[config.mk]
export PLATFORM = ihp-sg13g2
export DESIGN_NAME = debounce_bank
export DESIGN_NICKNAME = d
export VERILOG_FILES = /design/src/rtl/debounce_bank.sv
export SDC_FILE = /design/constraint.sdc
export NUM_CORES = 1
export LEC_CHECK = 0
export BUFFER_PORTS_ARGS = -buffer_cell sg13g2_buf_4
export CAP_MARGIN = 20
export CORE_ASPECT_RATIO = 1.25
export CORE_UTILIZATION = 56
export DETAILED_ROUTE_END_ITERATION = 8
export PLACE_DENSITY_LB_ADDON = 0.1
export SYNTH_ARGS = -nofsm -noshare
export SYNTH_HDL_FRONTEND = slang
export SYNTH_SLANG_ARGS = --single-unit
[constraint.sdc]
create_clock -name clk -period 1.1 [get_ports clk]
set_input_delay 0.055 -clock clk [delete_from_list [all_inputs] [get_ports clk]]
set_output_delay 0.055 -clock clk [all_outputs]
set_load 0.02 [all_outputs]
[src/rtl/debounce_bank.sv]
// N-channel button/switch debouncer: 2-flop synchroniser, stability counter,
// registered rise/fall strobes and a press strobe with optional auto-repeat.
module debounce_bank #(
    parameter int N             = 4,
    parameter int STABLE_CYCLES = 16384,
    parameter int IDLE_LEVEL    = 1,
    parameter int REPEAT_EN     = 1,
    parameter int REPEAT_DELAY  = 6000000,
    parameter int REPEAT_PERIOD = 1200000
) (
    input  logic         clk,
    input  logic         rst_n,
    input  logic [N-1:0] in,
    output logic [N-1:0] out,
    output logic [N-1:0] rise,
    output logic [N-1:0] fall,
    output logic [N-1:0] press,
    output logic         any_event
);

    localparam int CW   = (STABLE_CYCLES > 1) ? $clog2(STABLE_CYCLES) : 1;
    localparam int RMAX = (REPEAT_DELAY > REPEAT_PERIOD) ? REPEAT_DELAY : REPEAT_PERIOD;
    localparam int RW   = (RMAX > 1) ? $clog2(RMAX) : 1;

    localparam logic          IDLE_L   = (IDLE_LEVEL != 0) ? 1'b1 : 1'b0;
    localparam logic          ACT_L    = ~IDLE_L;
    localparam logic [CW-1:0] CNT_LAST = CW'(STABLE_CYCLES - 1);
    localparam logic [RW-1:0] DLY_LAST = RW'(REPEAT_DELAY - 1);
    localparam logic [RW-1:0] PER_LAST = RW'(REPEAT_PERIOD - 1);

    typedef enum logic [1:0] {
        R_IDLE  = 2'd0,
        R_DELAY = 2'd1,
        R_RPT   = 2'd2,
        R_HELD  = 2'd3
    } rstate_t;

    logic [N-1:0] s1_r;
    logic [N-1:0] s0_r;

    // Two-flop synchroniser for the raw pad inputs
    always_ff @(posedge clk or negedge rst_n) begin
        if (!rst_n) begin
            s1_r <= {N{IDLE_L}};
            s0_r <= {N{IDLE_L}};
        end else begin
            s1_r <= in;
            s0_r <= s1_r;
        end
    end

    for (genvar i = 0; i < N; i++) begin : g_ch
        logic [CW-1:0] cnt_r;
        logic [CW-1:0] cnt_nxt_s;
        logic          upd_s;
        logic          lvl_r;
        logic          rise_r;
        logic          fall_r;
        logic          press_r;
        logic          press_nxt_s;
        logic [RW-1:0] rcnt_r;
        logic [RW-1:0] rcnt_nxt_s;
        rstate_t       state_r;
        rstate_t       state_nxt_s;

        // Stability counter: any cycle where the input agrees with out restarts it
        always_comb begin
            cnt_nxt_s = '0;
            upd_s     = 1'b0;
            if (s0_r[i] != lvl_r) begin
                if (cnt_r == CNT_LAST) begin
                    upd_s     = 1'b1;
                    cnt_nxt_s = '0;
                end else begin
                    cnt_nxt_s = cnt_r + CW'(1);
                end
            end else begin
                cnt_nxt_s = '0;
            end
        end

        // Debounced level and edge strobes
        always_ff @(posedge clk or negedge rst_n) begin
            if (!rst_n) begin
                cnt_r  <= '0;
                lvl_r  <= IDLE_L;
                rise_r <= 1'b0;
                fall_r <= 1'b0;
            end else begin
                cnt_r  <= cnt_nxt_s;
                lvl_r  <= upd_s ? s0_r[i] : lvl_r;
                rise_r <= upd_s & s0_r[i];
                fall_r <= upd_s & ~s0_r[i];
            end
        end

        // Repeat FSM next state; an update while active is always a release
        always_comb begin
            state_nxt_s = state_r;
            rcnt_nxt_s  = rcnt_r;
            press_nxt_s = 1'b0;
            case (state_r)
                R_IDLE: begin
                    rcnt_nxt_s = '0;
                    if (upd_s && (s0_r[i] == ACT_L)) begin
                        press_nxt_s = 1'b1;
                        state_nxt_s = (REPEAT_EN != 0) ? R_DELAY : R_HELD;
                    end else begin
                        state_nxt_s = R_IDLE;
                    end
                end
                R_DELAY: begin
                    if (upd_s) begin
                        state_nxt_s = R_IDLE;
                        rcnt_nxt_s  = '0;
                    end else if (rcnt_r == DLY_LAST) begin
                        press_nxt_s = 1'b1;
                        rcnt_nxt_s  = '0;
                        state_nxt_s = R_RPT;
                    end else begin
                        rcnt_nxt_s = rcnt_r + RW'(1);
                    end
                end
                R_RPT: begin
                    if (upd_s) begin
                        state_nxt_s = R_IDLE;
                        rcnt_nxt_s  = '0;
                    end else if (rcnt_r == PER_LAST) begin
                        press_nxt_s = 1'b1;
                        rcnt_nxt_s  = '0;
                    end else begin
                        rcnt_nxt_s = rcnt_r + RW'(1);
                    end
                end
                R_HELD: begin
                    rcnt_nxt_s = '0;
                    if (upd_s) begin
                        state_nxt_s = R_IDLE;
                    end else begin
                        state_nxt_s = R_HELD;
                    end
                end
                default: begin
                    state_nxt_s = R_IDLE;
                    rcnt_nxt_s  = '0;
                end
            endcase
        end

        // Repeat FSM state, counter and press strobe
        always_ff @(posedge clk or negedge rst_n) begin
            if (!rst_n) begin
                state_r <= R_IDLE;
                rcnt_r  <= '0;
                press_r <= 1'b0;
            end else begin
                state_r <= state_nxt_s;
                rcnt_r  <= rcnt_nxt_s;
                press_r <= press_nxt_s;
            end
        end

        assign out[i]   = lvl_r;
        assign rise[i]  = rise_r;
        assign fall[i]  = fall_r;
        assign press[i] = press_r;
    end

    assign any_event = |(rise | fall);

endmodule

==> flow_summary.ini, run 1 <==
[status]
status = finished with violations
violations = fanout limit, setup timing

[critical_path]
path_buf_inv = 2
cp-start-kind = flop
arrival_ns = 1.47
worstPathCellList = and4_1, and3_1, nand4_1, buf_2, buf_1, a21oi_2, nor3_1
r2r_slack_ns = -0.12
cpPeakStageDelay_ns = 0.19
path_delay_family = simple AND/OR/NAND/NOR gates
slowest_stage = and4_1
critPathMaxFanout = 4
criticalPathCategory = reg2reg
required_ns = 1.35
r2r_cells = 7
timing.rr.end = g_ch[3].rcnt_r[15]
cp-end-kind = flop
timing.rr.start = g_ch[3].rcnt_r[3]

[die]
tap_cells = 0
dieHeight_um = 227
rows = 50
dieWidth_um = 188
die_area_um2 = 42700
ios = 23
initial_core_util_pct = 56.9
design.core.area_um2 = 28900

[placed_design]
dp_hpwl_mm = 20.6
dp_slack_ns = -0.100
io_buffers = 22
place_congestion = 0.474

[logic_synthesis]
yosysSeqAreaShare_pct = 53.5
synth_cells = 949
ys_ff_latch = 180
synth.area.top_cells = dfrbpq_1 (54%), xor2_1 (7.4%), nor2_1 (5.8%), xnor2_1 (5.0%), nand4_1 (3.6%)
synth.net_count = 955
ys.flop_type = dfrbpq_1
syn_area_um2 = 16500
synth_area_per_cell_um2 = 17.4
synth_top_area_cell = dfrbpq_1
yosysMostFrequentCell = dfrbpq_1
ys_warn_count = 1
synth_cell_types = 31
synthTopCellsByCount = dfrbpq_1 (180), nor2_1 (132), xor2_1 (84), nor3_1 (65), buf_1 (61)
yosysTopAreaCellShare_pct = 53.5

[global_route]
grt_pass1_vias = 7767
grt_max_degree = 17
track_usage_pct = 9.02
grt-ovfl-total = 0
grt_pass1_wl_mm = 46.9
antenna_found_initial = 0

[finish]
fin_nets = 1286
layout-drive-gt1-share_pct = 22.6
largest_reg_flops = 92
diodes = 0
top_register = g_ch.rcnt_r
multi_input_area_um2 = 7530
top_regs = g_ch.rcnt_r x92, g_ch.cnt_r x56, g_ch.state_r x8
area_growth_pct = 29.7
fillers = 1229
seq_area_um2 = 8850

[sta]
slew_headroom_pct = 88.1
drv_fanout = 1
finalHoldViolations = 0
fin_crit_ns = 1.22
fin_worst_skew_ns = 0.00873
hold_slack_ns = 0.0288
worst_slew_pin_slew_ns = 0.298
rsz0062_at_grt = yes
slew_viol_final = 0
finalSetupViolCount = 93
max_freq_mhz = 820
fin_ws_ns = -0.119
fin_crit_sh_pct = 111

[cts]
clk_latency_ns = 0.37
numCtsBuffers = 49
htree_levels = 5
clock_path_buffers = 3
clock-sinks = 180
root_buffer = buf_8
cts_tree = done
clkTransAtPathRegs_ns = 0.03

[pwr]
comb_power_share_pct = 1.6
seqPwrFrac_pct = 57.3
p_sw_mw = 2.23
p_clk_share_pct = 41.1
max-vdd-ir-drop_mv = 8.68
p_leak_nw = 621
cellPowerDensity_nw_per_um2 = 729
total_power_mw = 15.6
p_sw_share_pct = 14.3
internal-power_mw = 13.3

[worst_hold_path]
hp-class = in2async

[detailed_routing]
avgRoutedWirePerCell_um = 22.5
drc = 0
routed_via_density = 5.93
wl_mm = 29.0
vias = 7655
drt-initial-drc-count = 371
antenna_left = 0
firstDrtPassIters = 5

[run]
drv_cap = 0
## worst max path at each step
stage	from	cells after the start	slack, ns	to
6_report	g_ch[3].rcnt_r[3]	7	-0.12	g_ch[3].rcnt_r[15]
5_1_grt	g_ch[1].rcnt_r[6]	7	-0.20	g_ch[1].rcnt_r[19]
4_1_cts	g_ch[1].rcnt_r[4]	7	-0.09	g_ch[1].rcnt_r[19]
3_5_place_dp	g_ch[3].rcnt_r[3]	6	-0.10	g_ch[3].press_r
3_3_place_gp	g_ch[1].rcnt_r[3]	6	-0.06	g_ch[1].rcnt_r[22]
2_1_floorplan	g_ch[2].rcnt_r[0]	6	-0.07	g_ch[2].rcnt_r[22]
## cell type report
type / count / area share [%]
Sequential cell: 180 / 41.4
Multi-Input combinational cell: 654 / 35.2
Clock inverter: 12 / 0.306
Inverter: 41 / 1.05
Timing Repair Buffer: 354 / 14.9
Clock buffer: 49 / 7.04
## cells by family after synthesis
| group | share of synthesized area (%) |
|---|---|
| AND/OR/NAND/NOR | 26.6 |
| flip-flops | 53.5 |
| AO/OA/AOI/OAI | 1.98 |
| buffers and inverters | 4.97 |
| XOR/XNOR | 12.4 |
| multiplexers | 0.441 |
## layout by cell type (no fill, tap or decap), drive strengths merged, types with 8 or more instances in the layout
master  Yosys  final
a21oi      16     16
and2       26     26
and4       20     20
buf        74    399
dfrbpq    180    180
inv        41     53
nand2      53     53
nand3      54     54
nand4      55     55
nor2      133    133
nor3       69     69
nor4       20     20
o21ai      11     11
or2         8      8
or3         8      8
xnor2      57     57
xor2       84     84
## metrics by stage
stage | cell area, um^2 | utilization, % | setup TNS (ns) | cells
floorplan | 16700 | - | -1.71 | 949
global placement | 18700 | 64.5 | -1.62 | 1178
detailed placement | 18700 | 64.5 | -4.32 | 1179
CTS | 20700 | 71.7 | -3.75 | 1262
global route | 21400 | 73.8 | -14.30 | 1290
finish | 21400 | 73.8 | -4.69 | 1290
## metal layers
layer	vias up	global-route usage, %	routed length [um]
Metal4	0	0.126	787
Metal5	-	0	0
Metal3	147	12.2	10700
Metal1	4035	-	-
Metal2	3473	25.4	17500
## repair_timing
| item | in CTS | in global routing |
|---|---|---|
| pin swaps | 70 | 91 |
| hold endpoints to repair | 4 | 0 |
| setup buffers | 18 | 32 |
| endpoints found under the setup margin | 102 | 130 |
| gates resized for setup | 59 | 85 |
| hold buffers | 4 | 0 |
## power groups by stage
stage	sequential (mW)	clock [mW]	combinational (mW)
after floorplan	9.01	0	0.0512
after global routing	8.92	6.75	0.277
after global placement	9.00	0	0.215
final	8.92	6.40	0.251
after CTS	8.92	6.46	0.238
after detailed placement	9.00	0	0.227
(Power assumes the default switching activity.)
==> run 2: changes to the inputs <==
- CORE_UTILIZATION: 56 -> 57
- CTS_BUF_LIST: default -> sg13g2_buf_8
==> run 2 against run 1 <==
The flow still finishes with violations (fanout limit, setup timing); core utilization increased by 0.75 points; critical path depth is 1 lower; final cell count is 0.39% lower; sequential power about the same; die area down 1.5%; combinational power down 8%; count of clock-buffer cells in the layout stayed put; via count is 1.1% higher; total power is 7.8% lower; critical endpoint is now g_ch[2].rcnt_r[10]; largest power group unchanged.
==> flow_summary.ini, run 2 (same netlist as run 1, synthesis figures left out) <==
[critical_path]
required_ns = 1.29
r2r_slack_ns = -0.17
timing.rr.start = g_ch[2].rcnt_r[18]
timing.rr.end = g_ch[2].rcnt_r[10]
worstPathCellList = or4_1, nor3_1, nand3_1, a22oi_1, buf_2, nor3_2
cpPeakStageDelay_ns = 0.21
critPathMaxFanout = 4
endpoint = g_ch[2].rcnt_r[10]
cp-start-kind = flop
crit_start = g_ch[2].rcnt_r[18]
arrival_ns = 1.45
r2r_cells = 6
criticalPathCategory = reg2reg
slowest_stage = nor3_1
cp-end-kind = flop

[placed_design]
place_congestion = 0.460
placed_cell_area_um2 = 18500
io_buffers = 22
placed_cells = 1158
dp_hpwl_mm = 20.6

[pwr]
max-vdd-ir-drop_mv = 9.15
p_leak_nw = 583
cellPowerDensity_nw_per_um2 = 686

[cts]
clock-sinks = 180
htree_levels = 5
clock_path_buffers = 3
clk_latency_ns = 0.31
numCtsBuffers = 49
cts_tree = done
clkTransAtPathRegs_ns = 0.03
root_buffer = buf_8

[sta]
hold_slack_ns = 0.0914
fin_ws_ns = -0.167
finalHoldViolations = 0
fin_crit_sh_pct = 115
slew_headroom_pct = 89.2
max_freq_mhz = 789
worst_slew_pin_slew_ns = 0.270
slew_viol_final = 0
finalSetupViolCount = 91
drv_fanout = 1
tns_ns = -6.23
rsz0062_at_grt = yes
fin_worst_skew_ns = 0.0105
fin_crit_ns = 1.27

[run]
drv_cap = 0

[finish]
final_common_cell = buf_1
fin_nets = 1279
fin_area_um2 = 20900
diodes = 0
utilization_pct = 74.5
fin_cells = 1285
layout-drive-gt1-share_pct = 24.5
largest_reg_flops = 92
mostFrequentLayoutCells = buf_1 (243), dfrbpq_1 (158), xor2_1 (84), nor2_1 (84), buf_8 (60)
top_register = g_ch.rcnt_r
area_growth_pct = 27.2
top_regs = g_ch.rcnt_r x92, g_ch.cnt_r x56, g_ch.state_r x8

[status]
status = finished with violations
violations = fanout limit, setup timing

[global_route]
grt_use_metal4_pct = 0.267
grt_busiest_layer = Metal2
track_usage_pct = 9.26
grt_pass1_vias = 7811
grt_max_degree = 17
use_metal3_pct = 12.1
grt_pass1_wl_mm = 47.5
antenna_found_initial = 0
grt-ovfl-total = 0
use_metal2_pct = 25.9

[detailed_routing]
vias = 7736
wl_mm = 29.1
routed_via_density = 6.02
drt-initial-drc-count = 387
antenna_left = 0
avgRoutedWirePerCell_um = 22.7
firstDrtPassIters = 5
drc = 0

[die]
dieHeight_um = 225
rows = 49
dieWidth_um = 187
initial_core_util_pct = 58.6
tap_cells = 0
die_area_um2 = 42100
ios = 23
design.core.area_um2 = 28100

[worst_hold_path]
hp-class = in2async
## run 2: timing repair
| item | in CTS | in global routing |
|---|---|---|
| gates cloned | 0 | 0 |
| resized for setup | 89 | 81 |
| setup endpoints to repair | 106 | 121 |
| pin swaps | 88 | 80 |
| hold buffers | 4 | 0 |
| setup buffers | 21 | 47 |
| hold endpoints to repair | 4 | 0 |
## run 2: worst min path at each step
stage                     start               end  slack, ns  depth (start not counted)
after detailed placement  in[0]           s1_r[0]       0.18                          2
after CTS                 rst_n  g_ch[1].cnt_r[6]       0.07                          2
after global placement    in[2]           s1_r[2]       0.18                          2
after floorplan           in[0]           s1_r[0]       0.11                          1
final                     rst_n  g_ch[2].cnt_r[4]       0.09                          2
after global routing      rst_n  g_ch[1].cnt_r[6]       0.08                          2
## run 2: per-layer routing
layer | share of wire [%] | routed length [um]
Metal2 | 61 | 17700
Metal3 | 36 | 10500
Metal4 | 3.1 | 917
Metal5 | 0.051 | 15
## run 2: cell type report
type                       count  area, um^2
clock buffer                  49        1160
multi-input combinational    654        7560
inverter                      41         223
clock inverter                14        76.2
sequential                   180        8860
fill                        1180        7150
timing repair buffer         347        3070
## run 2: through the flow
step	setup WS [ns]	total power, mW
5_1_grt	-0.287	14.7
2_1_floorplan	-0.0749	9.06
6_report	-0.167	14.4
3_5_place_dp	-0.104	9.22
3_3_place_gp	-0.0741	9.20
4_1_cts	-0.0949	14.4
## run 2: power breakdown
part / total [mW] / switching (mW) / internal (mW)
logic: 0.231 / 0.155 / 0.0758
clock network: 5.21 / 1.91 / 3.30
registers: 8.92 / 0.0164 / 8.91
## run 2: worst max-delay path, delay by kind of cell (launching register included)
family,cells,cell delay (ns)
buf+inv,1,0.15
compound gates,1,0.19
flops,1,0.17
simple gates,4,0.64
==> run 3: changes to the inputs <==
- CORE_UTILIZATION: 57 -> 65
- CTS_BUF_LIST: sg13g2_buf_8 -> sg13g2_buf_4
- clock period: 1.1 -> 1.5 ns (I/O delays scaled with it)
==> run 3 against run 2 <==
The run ends with fanout limit unresolved; sequential power is 27% lower; routed wire length is 16% lower; global-route usage is 0.42 points lower; worst setup slack better by 0.24 ns; critical path depth is 1 lower; via count is 13% lower; core utilization is 3.3 points lower; worst hold slack worse by 0.028 ns; die area is 10% lower; count of clock-buffer cells in the layout stayed put; largest cell class unchanged.
==> flow_summary.ini, run 3 (same netlist as run 1, synthesis figures left out) <==
[die]
die_area_um2 = 37800
dieHeight_um = 213
rows = 46
tap_cells = 0
initial_core_util_pct = 66.7
design.core.area_um2 = 24700
dieWidth_um = 177
ios = 23

[cts]
root_buffer = buf_4
numCtsBuffers = 49
cts_tree = done
htree_levels = 5
clock-sinks = 180
clock_path_buffers = 3
clk_latency_ns = 0.39
clkTransAtPathRegs_ns = 0.05

[sta]
fin_crit_ns = 1.42
fin_worst_skew_ns = 0.0105
finalSetupViolCount = 0
tns_ns = 0
finalHoldViolations = 0
rsz0062_at_grt = no
fin_crit_sh_pct = 95.0
worst_slew_pin_slew_ns = 0.320
drv_fanout = 1
max_freq_mhz = 702
slew_headroom_pct = 87.2
slew_viol_final = 0

[finish]
final_common_cell = dfrbpq_1
top_register = g_ch.rcnt_r
fin_nets = 1030
layout-drive-gt1-share_pct = 8.90
mostFrequentLayoutCells = dfrbpq_1 (180), nor2_1 (132), xor2_1 (84), buf_4 (72), nor3_1 (64)
diodes = 0
top_regs = g_ch.rcnt_r x92, g_ch.cnt_r x56, g_ch.state_r x8
area_growth_pct = 6.82
fin_area_um2 = 17600
largest_reg_flops = 92

[detailed_routing]
drc = 0
antenna_left = 0
firstDrtPassIters = 5
wl_mm = 24.4
avgRoutedWirePerCell_um = 23.6
vias = 6713
drt-initial-drc-count = 440
routed_via_density = 6.49

[placed_design]
dp_hpwl_mm = 18.1
place_congestion = 0.469
io_buffers = 22
placed_cell_area_um2 = 16700

[pwr]
total_power_mw = 9.00
max-vdd-ir-drop_mv = 15.8
cellPowerDensity_nw_per_um2 = 512
p_leak_nw = 524

[status]
status = finished with violations
violations = fanout limit

[critical_path]
required_ns = 1.76
path_buf_inv = 0
slowest_stage = or4_1
cp-end-kind = flop
criticalPathCategory = reg2reg
worstPathCellList = nand4_1, or4_1, or3_1, a22oi_1, nor3_1
cpPeakStageDelay_ns = 0.33
critPathMaxFanout = 6
cp-start-kind = flop
arrival_ns = 1.68
r2r_slack_ns = 0.08
path_delay_family = simple AND/OR/NAND/NOR gates

[worst_hold_path]
hp-class = in2async

[global_route]
grt-ovfl-total = 0
antenna_found_initial = 0
grt_pass1_vias = 6743
track_usage_pct = 8.84
grt_max_degree = 17
grt_pass1_wl_mm = 40.4

[run]
drv_cap = 0
run 3: layout make-up:
| class | instances | area (um^2) |
|---|---|---|
| flip-flops and latches | 180 | 8820 |
| fillers | 1126 | 7110 |
| multi-input cells | 654 | 6840 |
| repair buffers | 98 | 931 |
| clock buffers | 49 | 711 |
| inverters | 41 | 223 |
| clock inverters | 12 | 65.3 |
run 3: power by group:
part	total, mW	internal (mW)	switching, mW
clock	2.34	1.22	1.12
combinational	0.138	0.0452	0.0927
sequential	6.53	6.50	0.0229
total	9.00	7.77	1.24
run 3: repair_timing:
item,CTS,global route
resized for setup,0,2
setup buffers,0,7
hold buffers,4,0
setup endpoints to repair,0,23
endpoints found under the hold margin,4,0
run 3: metal layers:
| metal | GRT usage, % | part of all wire (%) | vias to the layer above | wire (um) |
|---|---|---|---|---|
| Metal5 | 0 | 0.057 | - | 14 |
| Metal4 | 0.0473 | 3.4 | 3 | 830 |
| Metal3 | 12.5 | 39 | 172 | 9560 |
| Metal2 | 24.1 | 57 | 3052 | 13900 |
| Metal1 | - | - | 3486 | - |
run 3: path summary, 6_finish.rpt:
kind | startpoint | end | cells after the start
worst max-delay path | g_ch[0].rcnt_r[0] | g_ch[0].rcnt_r[17] | 5
worst min-delay path | rst_n | g_ch[0].rcnt_r[9] | 2
worst max register to register | g_ch[0].rcnt_r[0] | g_ch[0].rcnt_r[17] | 5
worst min register to register | s1_r[1] | s0_r[1] | 0
max in group asynchronous | rst_n | g_ch[1].rcnt_r[14] | 4
min in group clk | in[2] | s1_r[2] | 3
run 3: stage by stage:
step | std cells | util, % | hold slack (ns) | worst slack (ns)
2_1_floorplan | 949 | - | 0.126 | 0.247
5_1_grt | 1034 | 71.2 | 0.0467 | 0.00543
4_1_cts | 1027 | 70.9 | 0.0626 | 0.0854
3_3_place_gp | 962 | 67.5 | 0.186 | 0.182
6_report | 1034 | 71.2 | 0.0633 | 0.0754
3_5_place_dp | 962 | 67.5 | 0.191 | 0.0809
run 3: worst register-to-register path, stage by stage (launching register included):
cell      delay [ns]
dfrbpq_1        0.24
nand4_1         0.24
or4_1           0.33
or3_1           0.19
a22oi_1         0.21
nor3_1          0.09
